## src/rtl/wb_mem_arbiter.sv

```systemverilog
// wb_mem_arbiter: two-master, one-slave pipelined Wishbone arbiter.
// M0 is the instruction cache and M1 is the data cache. They share one
// backing-memory port.
// Simultaneous requests are resolved round-robin. An owner keeps the bus
// until it drops cyc. There is always at least one idle cycle between owners.
// Optional feature macro: WB_ARB_TIMEOUT_EN. When it is defined, an owner
// that sees no ack for TIMEOUT_CYCLES owned cycles gets a one-cycle err
// and loses the bus.
module wb_mem_arbiter #(
  parameter int AW             = 12,
  parameter int TIMEOUT_CYCLES = 255
) (
  input  logic          cpu_clock_i,
  input  logic          cpu_reset_i,
  // M0: instruction cache
  input  logic          m0_cyc_i,
  input  logic          m0_stb_i,
  input  logic          m0_we_i,
  input  logic [AW-1:0] m0_adr_i,
  input  logic [31:0]   m0_dat_i,
  input  logic [3:0]    m0_sel_i,
  output logic          m0_stall_o,
  output logic          m0_ack_o,
  output logic          m0_err_o,
  output logic [31:0]   m0_dat_o,
  // M1: data cache
  input  logic          m1_cyc_i,
  input  logic          m1_stb_i,
  input  logic          m1_we_i,
  input  logic [AW-1:0] m1_adr_i,
  input  logic [31:0]   m1_dat_i,
  input  logic [3:0]    m1_sel_i,
  output logic          m1_stall_o,
  output logic          m1_ack_o,
  output logic          m1_err_o,
  output logic [31:0]   m1_dat_o,
  // shared memory port
  output logic          s_cyc_o,
  output logic          s_stb_o,
  output logic          s_we_o,
  output logic [AW-1:0] s_adr_o,
  output logic [31:0]   s_dat_o,
  output logic [3:0]    s_sel_o,
  input  logic          s_stall_i,
  input  logic          s_ack_i,
  input  logic          s_err_i,
  input  logic [31:0]   s_dat_i,
  output logic [1:0]    grant_o
);

  typedef enum logic [1:0] {
    ARB_IDLE = 2'd0,
    ARB_M0   = 2'd1,
    ARB_M1   = 2'd2
  } arb_state_t;

  arb_state_t r_state;
  arb_state_t w_state_nxt;
  logic       r_last_owner;      // 0 = M0 owned last, 1 = M1 owned last
  logic       w_last_owner_nxt;
  logic [1:0] r_grant;
  logic       w_owner_cyc;       // cyc of the current owner, 0 when idle
  logic       w_tmo_hit;         // owner has waited too long for an ack

  assign w_owner_cyc = ((r_state == ARB_M0) && m0_cyc_i) ||
                       ((r_state == ARB_M1) && m1_cyc_i);

`ifdef WB_ARB_TIMEOUT_EN
  localparam int TW = $clog2(TIMEOUT_CYCLES + 1);
  logic [TW-1:0] r_tmo_cnt;

  // The count holds the number of owned cycles since entry or since the last
  // ack. The first owned cycle reads 1, so the hit lands on owned cycle N.
  assign w_tmo_hit = w_owner_cyc && (r_tmo_cnt == TW'(TIMEOUT_CYCLES));

  // Timeout counter: preset while idle or on ack, otherwise count owned cycles.
  always_ff @(posedge cpu_clock_i) begin
    if (cpu_reset_i) begin
      r_tmo_cnt <= TW'(1);
    end else if (r_state == ARB_IDLE) begin
      r_tmo_cnt <= TW'(1);
    end else if (s_ack_i) begin
      r_tmo_cnt <= TW'(1);
    end else begin
      r_tmo_cnt <= r_tmo_cnt + TW'(1);
    end
  end
`else
  logic [31:0] w_unused_tmo;
  assign w_unused_tmo = 32'(TIMEOUT_CYCLES);
  assign w_tmo_hit    = 1'b0;
`endif

  // State, round-robin history and registered one-hot grant.
  always_ff @(posedge cpu_clock_i) begin
    if (cpu_reset_i) begin
      r_state      <= ARB_IDLE;
      r_last_owner <= 1'b0;
      r_grant      <= 2'b00;
    end else begin
      r_state      <= w_state_nxt;
      r_last_owner <= w_last_owner_nxt;
      r_grant      <= {(w_state_nxt == ARB_M1), (w_state_nxt == ARB_M0)};
    end
  end

  // Next-state: grant from idle only; an owner keeps the bus until cyc falls or it times out.
  always_comb begin
    w_state_nxt      = r_state;
    w_last_owner_nxt = r_last_owner;
    case (r_state)
      ARB_IDLE: begin
        if (m0_cyc_i && m1_cyc_i) begin
          if (r_last_owner) begin
            w_state_nxt = ARB_M0;
          end else begin
            w_state_nxt = ARB_M1;
          end
        end else if (m0_cyc_i) begin
          w_state_nxt = ARB_M0;
        end else if (m1_cyc_i) begin
          w_state_nxt = ARB_M1;
        end else begin
          w_state_nxt = ARB_IDLE;
        end
      end
      ARB_M0: begin
        if (!m0_cyc_i || w_tmo_hit) begin
          w_state_nxt      = ARB_IDLE;
          w_last_owner_nxt = 1'b0;
        end else begin
          w_state_nxt = ARB_M0;
        end
      end
      ARB_M1: begin
        if (!m1_cyc_i || w_tmo_hit) begin
          w_state_nxt      = ARB_IDLE;
          w_last_owner_nxt = 1'b1;
        end else begin
          w_state_nxt = ARB_M1;
        end
      end
      default: begin
        w_state_nxt      = ARB_IDLE;
        w_last_owner_nxt = 1'b0;
      end
    endcase
  end

  // Bus routing: the owner is wired through to the slave; non-owners are held off by stall.
  always_comb begin
    s_cyc_o    = 1'b0;
    s_stb_o    = 1'b0;
    s_we_o     = 1'b0;
    s_adr_o    = '0;
    s_dat_o    = 32'd0;
    s_sel_o    = 4'd0;
    m0_stall_o = m0_cyc_i;
    m0_ack_o   = 1'b0;
    m0_err_o   = 1'b0;
    m1_stall_o = m1_cyc_i;
    m1_ack_o   = 1'b0;
    m1_err_o   = 1'b0;
    case (r_state)
      ARB_M0: begin
        s_cyc_o    = m0_cyc_i;
        // A stb that arrives together with a cyc drop is not a transfer.
        s_stb_o    = m0_stb_i & m0_cyc_i;
        s_we_o     = m0_we_i;
        s_adr_o    = m0_adr_i;
        s_dat_o    = m0_dat_i;
        s_sel_o    = m0_sel_i;
        m0_stall_o = s_stall_i;
        // Responses that arrive after the owner has let go are dropped.
        m0_ack_o   = s_ack_i & m0_cyc_i & ~w_tmo_hit;
        m0_err_o   = (s_err_i & m0_cyc_i) | w_tmo_hit;
      end
      ARB_M1: begin
        s_cyc_o    = m1_cyc_i;
        s_stb_o    = m1_stb_i & m1_cyc_i;
        s_we_o     = m1_we_i;
        s_adr_o    = m1_adr_i;
        s_dat_o    = m1_dat_i;
        s_sel_o    = m1_sel_i;
        m1_stall_o = s_stall_i;
        m1_ack_o   = s_ack_i & m1_cyc_i & ~w_tmo_hit;
        m1_err_o   = (s_err_i & m1_cyc_i) | w_tmo_hit;
      end
      default: begin
      end
    endcase
  end

  // Read data goes to both masters; only ack marks it valid.
  assign m0_dat_o = s_dat_i;
  assign m1_dat_o = s_dat_i;
  assign grant_o  = r_grant;

endmodule

```

## config.mk

```make
export PLATFORM = ihp-sg13g2
export DESIGN_NAME = wb_mem_arbiter
export DESIGN_NICKNAME = d
export VERILOG_FILES = /design/src/rtl/wb_mem_arbiter.sv
export SDC_FILE = /design/constraint.sdc
export NUM_CORES = 1
export LEC_CHECK = 0
export BUFFER_PORTS_ARGS = -buffer_cell sg13g2_buf_2
export CAP_MARGIN = 20
export CORE_MARGIN = 20
export CORE_UTILIZATION = 24
export CTS_CLUSTER_SIZE = 4
export DETAILED_ROUTE_END_ITERATION = 10
export GPL_TIMING_DRIVEN = 0
export PLACE_DENSITY = 0.78
export SLEW_MARGIN = 40
export SYNTH_ARGS = -nofsm -noshare
export SYNTH_HDL_FRONTEND = slang
export SYNTH_SLANG_ARGS = --single-unit
```

## constraint.sdc

```tcl
create_clock -name cpu_clock_i -period 0.8 [get_ports cpu_clock_i]
set_input_delay 0.12 -clock cpu_clock_i [delete_from_list [all_inputs] [get_ports cpu_clock_i]]
set_output_delay 0.12 -clock cpu_clock_i [all_outputs]
set_load 0.005 [all_outputs]
```

Yosys cells after proc, flatten, opt, wreduce, memory -nomap -nowiden
Cells that the tools add are included.
- bits in registers: 5
- input port bits: 139
- output and inout port bits: 123
- word-level logic and storage cells: 40
- equality and inequality tests: 6
- multiplexer cells: 21
- bitwise operators: 7
- reduce and logical (&&, ||, !) cells: 3
- operator list (kind ; number):
    one-hot mux 32 bit (2 select lines) ; 1
    one-hot mux 12 bit (2 select lines) ; 1
    two-way mux 1 bit ; 9
    two-way mux 2 bit ; 4
    one-hot mux 4 bit (2 select lines) ; 1
    AND 1 bit ; 6
    one-hot mux 1 bit (2 select lines) ; 3
    one-hot mux 2 bit (3 select lines) ; 1
    == test 2 x 1 -> 1 bit, second input constant ; 2
    == test 2 bit, second input constant ; 2
    inequality test 2 bit, second input constant ; 2
    one-hot mux 1 bit (3 select lines) ; 1
    AND reduction 3 bit ; 1
    zero test 2 bit ; 1
    logical AND 1 bit ; 1
    NOT 1 bit ; 1

Depth between registers and ports, before layout
Gate-level depths: netlist of run 1.
- word-level depth: 5
- mapped depth: 5
- depth with buffers taken out: 3

Least setup slack after synthesis of run 1
Ideal clock, no wire load.
- path type: reg-to-output
- start: register r_state[0]
- end: output m0_stall_o
- arrival: 0.689 ns
- required time: 0.680 ns
- setup slack: -0.009 ns
- cell stages (with the launch flop): 5
- path buffers: 2
- cell sequence: dfrbpq_1 -> nor2b_2 -> buf_8 -> buf_8 -> mux2_1
- cells in the longest elaborated chain, start to end: 2
- ends and longest elaborated chain (what ; RTL line ; text):
    start, declared ; 57 ; arb_state_t r_state;
    start signal, assigned ; 101 ; r_state <= w_state_nxt;
    == test 2 x 1 -> 1 bit ; 164 ; case (r_state)
    two-way mux 1 bit ; 164 ;
    end, declared ; 22 ; output logic m0_stall_o,
No other way between the ends.

==> results of run 1 <==
[per-stage QoR]
stage	hold slack (ns)	total power (W)	area [sq um]
global placement	0.254	0.000957	4000
finish	0.0941	0.00132	4670
floorplan	0.173	0.000504	1920
detailed placement	0.255	0.000986	4080
CTS	0.0940	0.00131	4580
global route	0.0979	0.00141	4670
[registers in the layout (all words and copies together), names as in the netlist]
name,flops
grant_o,1
r_last_owner,1
r_state,1
[repair_timing]
item,CTS,global route
setup endpoints to repair,58,59
gates resized for setup,47,8
pin swaps,33,15
setup buffers,7,1
[cell usage after synthesis]
library cell	number	share of area
a21oi_1	1	0.0048
buf_8	8	0.099
and3_1	2	0.013
nand2_1	3	0.011
nor2b_1	1	0.0048
a22oi_1	49	0.28
nand3_1	2	0.0096
o21ai_1	2	0.0096
nand2b_1	1	0.0048
inv_1	51	0.15
nor2_1	1	0.0038
mux2_1	1	0.0096
buf_4	3	0.023
tiehi	1	0.0038
nor4_1	1	0.0057
and2_1	4	0.019
buf_1	64	0.24
nor2b_2	2	0.013
dfrbpq_1	3	0.077
a21o_1	1	0.0067
buf_2	1	0.0048
nor3_1	1	0.0048
[report_power, final]
part / switching (W) / internal [W]
clock: 0.0000511 / 0.000140
sequential: 0.00000285 / 0.000215
combinational: 0.000329 / 0.000588
[worst max-delay path by stage]
stage	end	slack, ns	depth (start not counted)
6_report	s_stb_o	-0.26	8
5_1_grt	s_stb_o	-0.32	8
4_1_cts	m0_stall_o	-0.27	7
3_5_place_dp	m1_stall_o	-0.57	8
3_3_place_gp	m0_stall_o	-0.09	5
2_1_floorplan	m0_stall_o	0.04	4
[layer usage]
layer,share of wire,up-vias
Metal5,0,-
Metal4,0.0090,0
Metal3,0.48,28
Metal2,0.51,831
Metal1,-,1104
[worst register-to-register path: cells and delay by family (launching register included)]
| kind | cells | stage delay (ns) |
|---|---|---|
| AOI/OAI and AO/OA | 1 | 0.07 |
| DFF | 1 | 0.18 |
| and+or+nand+nor | 2 | 0.17 |
| buffers and inverters | 4 | 0.30 |
[cell type report]
type	count	area share
buffer	75	0.174
clock buffer	3	0.00933
clock inverter	1	0.00117
inverter	51	0.0595
multi-input combinational	72	0.165
sequential	3	0.0323
tie	3	0.00466
timing repair buffer	248	0.554
[cell families after synthesis]
| kind of cell | synth area share |
|---|---|
| buf+inv | 0.518 |
| compound gates | 0.301 |
| simple gates | 0.0907 |
| flops | 0.0774 |
| mux | 0.00955 |
| other cells | 0.00382 |
==> qor.yml, run 1 <==
sta:
  layout_setup_ws_ns: -0.263
  relSlewSlack: 0.954
  finClkSkew_ns: 0.00123
  setup_viol: 58
  fin_crit_ns: 1.06
  drv_fanout: 0
  slew_violations: 0
  tns_ns: -12.92
  rsz0062_at_grt: "yes"
  fin_crit_sh: 1.33
  hold_viol_final: 0
  timing.fmax_mhz: 941
  worst_pin_slew_ns: 0.115
finish:
  diodes: 0
  multi_input_area_sq_um: 771
  fin_nets: 596
  regArea_sq_um: 151
  fillCellCount: 433
  area_delta_synth_final_pct: 146
  final_cell_mix: "233 x buf_2, 66 x buf_1, 52 x inv_1"
  fin_cells: 456
  drive_gt1_frac: 0.583
  post-route-util: 0.632
  mostFrequentLayoutCell: "buf_2"
setup_path:
  crit_start: "grant_o[1]"
  crit_type: "flip-flop to output port"
  r2r_cells: 7
  critPathSlowestCell: "dfrbpq_2"
  cp_cell_sequence: "nor2b_2 > buf_8 > buf_16 > buf_16 > buf_16 > nand3_1 > nand2_1 > buf_2"
  cp.required_ns: 0.68
  r2r-start: "grant_o[1]"
  r2r_slack_ns: -0.03
  max_stage_delay_ns: 0.18
  path_buf_inv: 5
  path_common_cell: "buf_16"
  worstReg2RegEnd: "r_last_owner"
  cp_max_fo: 8
  cp-start-kind: "flip-flop"
  critPathArrivalTime_ns: 0.94
  critPathTopFamily: "buffers and inverters"
  end_kind: "output port"
run_status:
  violations: "negative setup slack"
  status: "finished, violations left"
placement:
  gp_congestion: 0.646
  dp.final_hpwl_microns: 11100
  place_inst: 445
  port_buffers: 229
  pre_cts_slack_ns: -0.574
floorplan:
  taps: 0
  dieArea_sq_um: 16600
  io_pins: 262
  coreArea_sq_um: 7380
  die_h_microns: 129
  initial_core_util: 0.257
  fp.dieW_microns: 129
  num_rows: 22
synth:
  syn_avg_cell_area_sq_um: 9.37
  syn_area_sq_um: 1900
  ys_warn_count: 1
  synth_cell_type_count: 22
  synth_seq_cells: 3
  ys_seq_area_frac: 0.0774
  syn_inst: 203
global_routing:
  first_global_vias: 1975
  grt-ovfl-total: 0
  groute.usage.overall: 0.0886
  grt_pass1_wl_microns: 15800
  use_metal2: 0.209
  metal3_usage: 0.151
  antenna_found_initial: 0
  grt_use_metal4: 0
  grt-busiest-layer: "Metal2"
  grt_max_degree: 9
detailed_routing:
  vias_per_cell: 4.30
  first_iter_violations: 77
  metal3_length_microns: 5770
  route.detailed.drc: 0
  vias: 1963
  wl_per_cell_microns: 26.4
  metal4_length_microns: 108
  wl_metal2_microns: 6160
  routed_wl_microns: 12000
  postRouteAntennaNets: 0
  dr.pass1.iters: 4
clock_network:
  clk_path_buf_depth: 2
  clock_latency_ns: 0.15
  clkTransAtPathRegs_ns: 0.03
  holdBufCountCts: 0
  cts_root_buf: "buf_4"
  cts.sinks: 3
  numCtsBuffers: 3
  htree_levels: 1
  cts_tree: "done"
power:
  power_leakage_nw: 219
  ir_drop_v: 0.00800
  cellPowerDensity_nw_per_um2: 284
worst_hold_path:
  hold_class: "input port to flip-flop"
  whs_path_depth: 2
  min_from: "cpu_reset_i"
  min_to: "r_last_owner"
run:
  max-cap-violations: 0
Note: power is estimated with default switching activity, not from simulation.
==> inputs of run 2 (changes only) <==
--- a/config.mk
+++ b/config.mk
@@ -13,6 +13,7 @@
 export DETAILED_ROUTE_END_ITERATION = 10
 export GPL_TIMING_DRIVEN = 0
 export PLACE_DENSITY = 0.78
+export RECOVER_POWER = 50
 export SLEW_MARGIN = 40
 export SYNTH_ARGS = -nofsm -noshare
 export SYNTH_HDL_FRONTEND = slang
==> run 2 against run 1 <==
Effect of this change:
- the flow still finishes with violations (negative setup slack)
- sequential cell count unchanged
- power is 1.3% lower
- global-route usage did not move
- cell area shrank 1.3%
- non-clock buffer count did not move
- first-iteration DRC count increased by 36%
- critical path type unchanged
- critical endpoint unchanged
- largest power group unchanged
==> qor.yml, run 2 (synthesis gave the netlist of run 1 again) <==
finish:
  final_cell_mix: "200 x buf_2, 99 x buf_1, 52 x inv_1"
  diodes: 0
  drive_gt1_frac: 0.511
  fin_nets: 596
  area_delta_synth_final_pct: 142
  mostFrequentLayoutCell: "buf_2"
  fin_cells: 456
global_routing:
  first_global_vias: 1975
  grt_max_degree: 9
  groute.usage.overall: 0.0886
  grt-ovfl-total: 0
  antenna_found_initial: 0
  grt_pass1_wl_microns: 15800
setup_path:
  cp-start-kind: "flip-flop"
  crit_type: "flip-flop to output port"
  path_common_cell: "buf_16"
  critPathTopFamily: "buffers and inverters"
  end_kind: "output port"
  cp.required_ns: 0.68
  critPathSlowestCell: "dfrbpq_2"
  path_buf_inv: 5
  critPathArrivalTime_ns: 0.94
  max_stage_delay_ns: 0.18
  cp_cell_sequence: "nor2b_2 > buf_8 > buf_16 > buf_16 > buf_16 > nand3_1 > nand2_1 > buf_2"
  cp_max_fo: 8
placement:
  dp.final_hpwl_microns: 11100
  gp_congestion: 0.646
  place_inst: 445
  port_buffers: 229
  pre_cts_slack_ns: -0.574
clock_network:
  holdBufCountCts: 0
  cts_tree: "done"
  numCtsBuffers: 3
  cts_root_buf: "buf_4"
  clkTransAtPathRegs_ns: 0.03
  cts.sinks: 3
  clock_latency_ns: 0.15
  clk_path_buf_depth: 2
  htree_levels: 1
detailed_routing:
  postRouteAntennaNets: 0
  vias: 1971
  wl_per_cell_microns: 26.4
  metal4_length_microns: 58
  wl_metal2_microns: 6170
  dr.pass1.iters: 4
  first_iter_violations: 105
  routed_wl_microns: 12000
  route.detailed.drc: 0
  metal3_length_microns: 5800
  vias_per_cell: 4.32
floorplan:
  io_pins: 262
  initial_core_util: 0.257
  dieArea_sq_um: 16600
  fp.dieW_microns: 129
  coreArea_sq_um: 7380
  taps: 0
  num_rows: 22
  die_h_microns: 129
run:
  max-cap-violations: 0
sta:
  relSlewSlack: 0.952
  fin_crit_sh: 1.33
  rsz0062_at_grt: "yes"
  fin_crit_ns: 1.06
  finClkSkew_ns: 0.00132
  setup_viol: 58
  layout_setup_ws_ns: -0.263
  timing.fmax_mhz: 941
  hold_viol_final: 0
  holdWs_ns: 0.0968
  drv_fanout: 0
  worst_pin_slew_ns: 0.120
  slew_violations: 0
power:
  ir_drop_v: 0.00701
  power.total_w: 0.00131
  cellPowerDensity_nw_per_um2: 284
  power_leakage_nw: 218
worst_hold_path:
  hold_class: "input port to flip-flop"
run_status:
  violations: "negative setup slack"
  status: "finished, violations left"
-- run 2: changes by cell type in the layout (fill, tap and decap cells not counted) --
cell and change:
buf_1 +33, buf_2 -33
-- run 2: final timing paths --
check	from	endpoint	cells after the start	slack, ns
setup / recovery	grant_o[1]	s_stb_o	8	-0.26
hold / removal	cpu_reset_i	r_last_owner	2	0.1
setup reg to reg	grant_o[1]	r_last_owner	7	-0.03
hold reg to reg	r_last_owner	r_last_owner	2	0.33
-- run 2: stage by stage --
stage          utilization  setup TNS, ns  instance area (sq um)
2_1_floorplan            -              0                   1920
3_3_place_gp         0.541          -2.21                   4000
3_5_place_dp         0.552         -24.08                   4080
4_1_cts              0.620         -13.42                   4580
5_1_grt              0.624         -16.12                   4610
6_report             0.624         -12.89                   4610
-- run 2: power breakdown --
| group | internal, W | switching [W] |
|---|---|---|
| registers | 0.000215 | 0.00000282 |
| logic | 0.000572 | 0.000328 |
| clock network | 0.000140 | 0.0000512 |
| total | 0.000926 | 0.000382 |
-- run 2: timing repair --
action / CTS / global route
gates cloned: 0 / 0
endpoints found under the setup margin: 58 / 59
pin swaps: 33 / 15
resized for setup: 47 / 8
setup buffers: 7 / 1
-- run 2: final cells by class --
| type | count | area, sq um |
|---|---|---|
| buffer | 75 | 811 |
| clock buffer | 3 | 43.5 |
| clock inverter | 1 | 5.44 |
| fill | 457 | 2780 |
| inverter | 51 | 278 |
| multi-input combinational | 72 | 771 |
| sequential | 3 | 151 |
| tie | 3 | 21.8 |
| timing repair buffer | 248 | 2530 |
-- run 2: per-layer routing --
metal,share of wire,global-route usage,vias up
Metal1,-,-,1102
Metal2,0.51,0.209,848
Metal5,0,0,-
Metal3,0.48,0.151,21
Metal4,0.0048,0,0
==> inputs of run 3 (changes only) <==
==> constraint.sdc (replaced) <==
create_clock -name cpu_clock_i -period 0.8 [get_ports cpu_clock_i]
set_input_delay 0.04 -clock cpu_clock_i [delete_from_list [all_inputs] [get_ports cpu_clock_i]]
set_output_delay 0.04 -clock cpu_clock_i [all_outputs]
set_load 0.005 [all_outputs]
==> run 3 against run 2 <==
Effect of this change:
- the run still ends with negative setup slack unresolved
- highest routed layer unchanged
- largest cell class unchanged
- cell area is 2.3% lower
- register-to-register slack worse by 0.02 ns
- die area stayed put
- clock skew is 0.0011 ns lower
- worst hold slack worse by 0.075 ns
- critical path depth stayed put
- power is 1.8% lower
- global-route usage is 0.087 points higher
==> qor.yml, run 3 (synthesis gave the netlist of run 1 again) <==
run_status:
  status: "finished, violations left"
  violations: "negative setup slack"
detailed_routing:
  first_iter_violations: 131
  postRouteAntennaNets: 0
  vias: 2002
  routed_wl_microns: 12100
  vias_per_cell: 4.39
  wl_per_cell_microns: 26.6
  dr.pass1.iters: 6
  route.detailed.drc: 0
placement:
  dp.final_hpwl_microns: 11000
  port_buffers: 229
  gp_congestion: 0.643
  place_inst: 445
finish:
  fillCellCount: 460
  fin_nets: 596
  area_delta_synth_final_pct: 137
  multi_input_area_sq_um: 778
  fin_cells: 456
  mostFrequentLayoutCell: "buf_2"
  diodes: 0
  drive_gt1_frac: 0.509
  post-route-util: 0.610
  regArea_sq_um: 151
  final_cell_mix: "198 x buf_2, 102 x buf_1, 52 x inv_1"
global_routing:
  antenna_found_initial: 0
  grt-ovfl-total: 0
  first_global_vias: 2009
  groute.usage.overall: 0.0895
  grt_max_degree: 9
  grt_pass1_wl_microns: 15800
clock_network:
  cts_root_buf: "buf_4"
  clk_path_buf_depth: 2
  cts.sinks: 3
  clkTransAtPathRegs_ns: 0.03
  numCtsBuffers: 3
  htree_levels: 1
  holdBufCountCts: 0
  clock_latency_ns: 0.15
  cts_tree: "done"
setup_path:
  cp_num_cells: 8
  cp.required_ns: 0.76
  critPathTopFamily: "buffers and inverters"
  max_stage_delay_ns: 0.18
  critPathSlowestCell: "dfrbpq_2"
  r2r_slack_ns: -0.05
  path_buf_inv: 6
  end_kind: "output port"
  worstReg2RegEnd: "r_last_owner"
  cp_max_fo: 7
  r2r-start: "grant_o[1]"
  crit_type: "flip-flop to output port"
  cp_cell_sequence: "nor2b_2 > buf_8 > buf_16 > buf_2 > buf_8 > a22oi_1 > inv_1 > buf_2"
  r2r_cells: 7
  critPathArrivalTime_ns: 0.98
  cp-start-kind: "flip-flop"
sta:
  drv_fanout: 0
  relSlewSlack: 0.954
  timing.fmax_mhz: 985
  finClkSkew_ns: 0.000223
  worst_pin_slew_ns: 0.114
  setup_viol: 58
  hold_viol_final: 0
  rsz0062_at_grt: "yes"
  fin_crit_sh: 1.27
  layout_setup_ws_ns: -0.215
  fin_crit_ns: 1.02
  slew_violations: 0
floorplan:
  num_rows: 22
  initial_core_util: 0.257
  coreArea_sq_um: 7380
  die_h_microns: 129
  io_pins: 262
  dieArea_sq_um: 16600
  fp.dieW_microns: 129
  taps: 0
worst_hold_path:
  min_from: "cpu_reset_i"
  min_to: "r_last_owner"
  hold_class: "input port to flip-flop"
  whs_path_depth: 2
run:
  max-cap-violations: 0
power:
  ir_drop_v: 0.00711
  power_leakage_nw: 220
  cellPowerDensity_nw_per_um2: 285
[run 3: cell types whose count changed in the layout (fill, tap and decap cells not counted)]
cell and delta:
a21oi_2 +1, and2_1 -1, a21oi_1 -1, and2_2 +1, buf_1 +3, buf_4 +3
buf_2 -2, buf_8 -1, buf_16 -3
[run 3: final cells by class]
| class | instances | share of cell area |
|---|---|---|
| plain buffers | 75 | 0.169 |
| clock buffers | 3 | 0.00967 |
| clock inverters | 1 | 0.00121 |
| inverters | 51 | 0.0616 |
| multi-input cells | 72 | 0.173 |
| flip-flops and latches | 3 | 0.0334 |
| tie cells | 3 | 0.00483 |
| repair buffers | 248 | 0.547 |
[run 3: per-layer routing]
layer   routed length [microns]  up-vias  GRT usage
Metal1                        -     1104          -
Metal2                     5740      852      0.205
Metal3                     6130       46      0.158
Metal4                      259        0          0
Metal5                        0        -          0
[run 3: power by group]
part	internal (W)	switching (W)
clock	0.000140	0.0000541
combinational	0.000547	0.000326
sequential	0.000215	0.00000336
total	0.000902	0.000383
[run 3: metrics by stage]
step / hold slack, ns / setup TNS (ns) / setup WS (ns) / instance area (sq um) / total power, W
6_report: 0.0219 / -9.38 / -0.215 / 4500 / 0.00128
5_1_grt: 0.0276 / -12.50 / -0.273 / 4500 / 0.00137
4_1_cts: 0.0188 / -9.91 / -0.210 / 4510 / 0.00130
3_5_place_dp: 0.177 / -20.51 / -0.512 / 4070 / 0.000984
3_3_place_gp: 0.174 / -1.01 / -0.0765 / 3990 / 0.000957
2_1_floorplan: 0.0927 / 0 / 0.0709 / 1920 / 0.000503
[run 3: how the worst max path moves through the flow]
| stage | start | to |
|---|---|---|
| final | grant_o[1] | s_dat_o[31] |
| after global routing | grant_o[1] | s_stb_o |
| after CTS | grant_o[1] | m0_stall_o |
| after detailed placement | grant_o[1] | s_dat_o[26] |
| after global placement | r_state[0] | m0_stall_o |
| after floorplan | r_state[0] | m0_stall_o |
[run 3: repair_timing]
action                     in CTS  in global routing
setup endpoints to repair      58                 59
pin swaps                      21                 12
setup buffers                   6                  2
resized for setup              45                  5
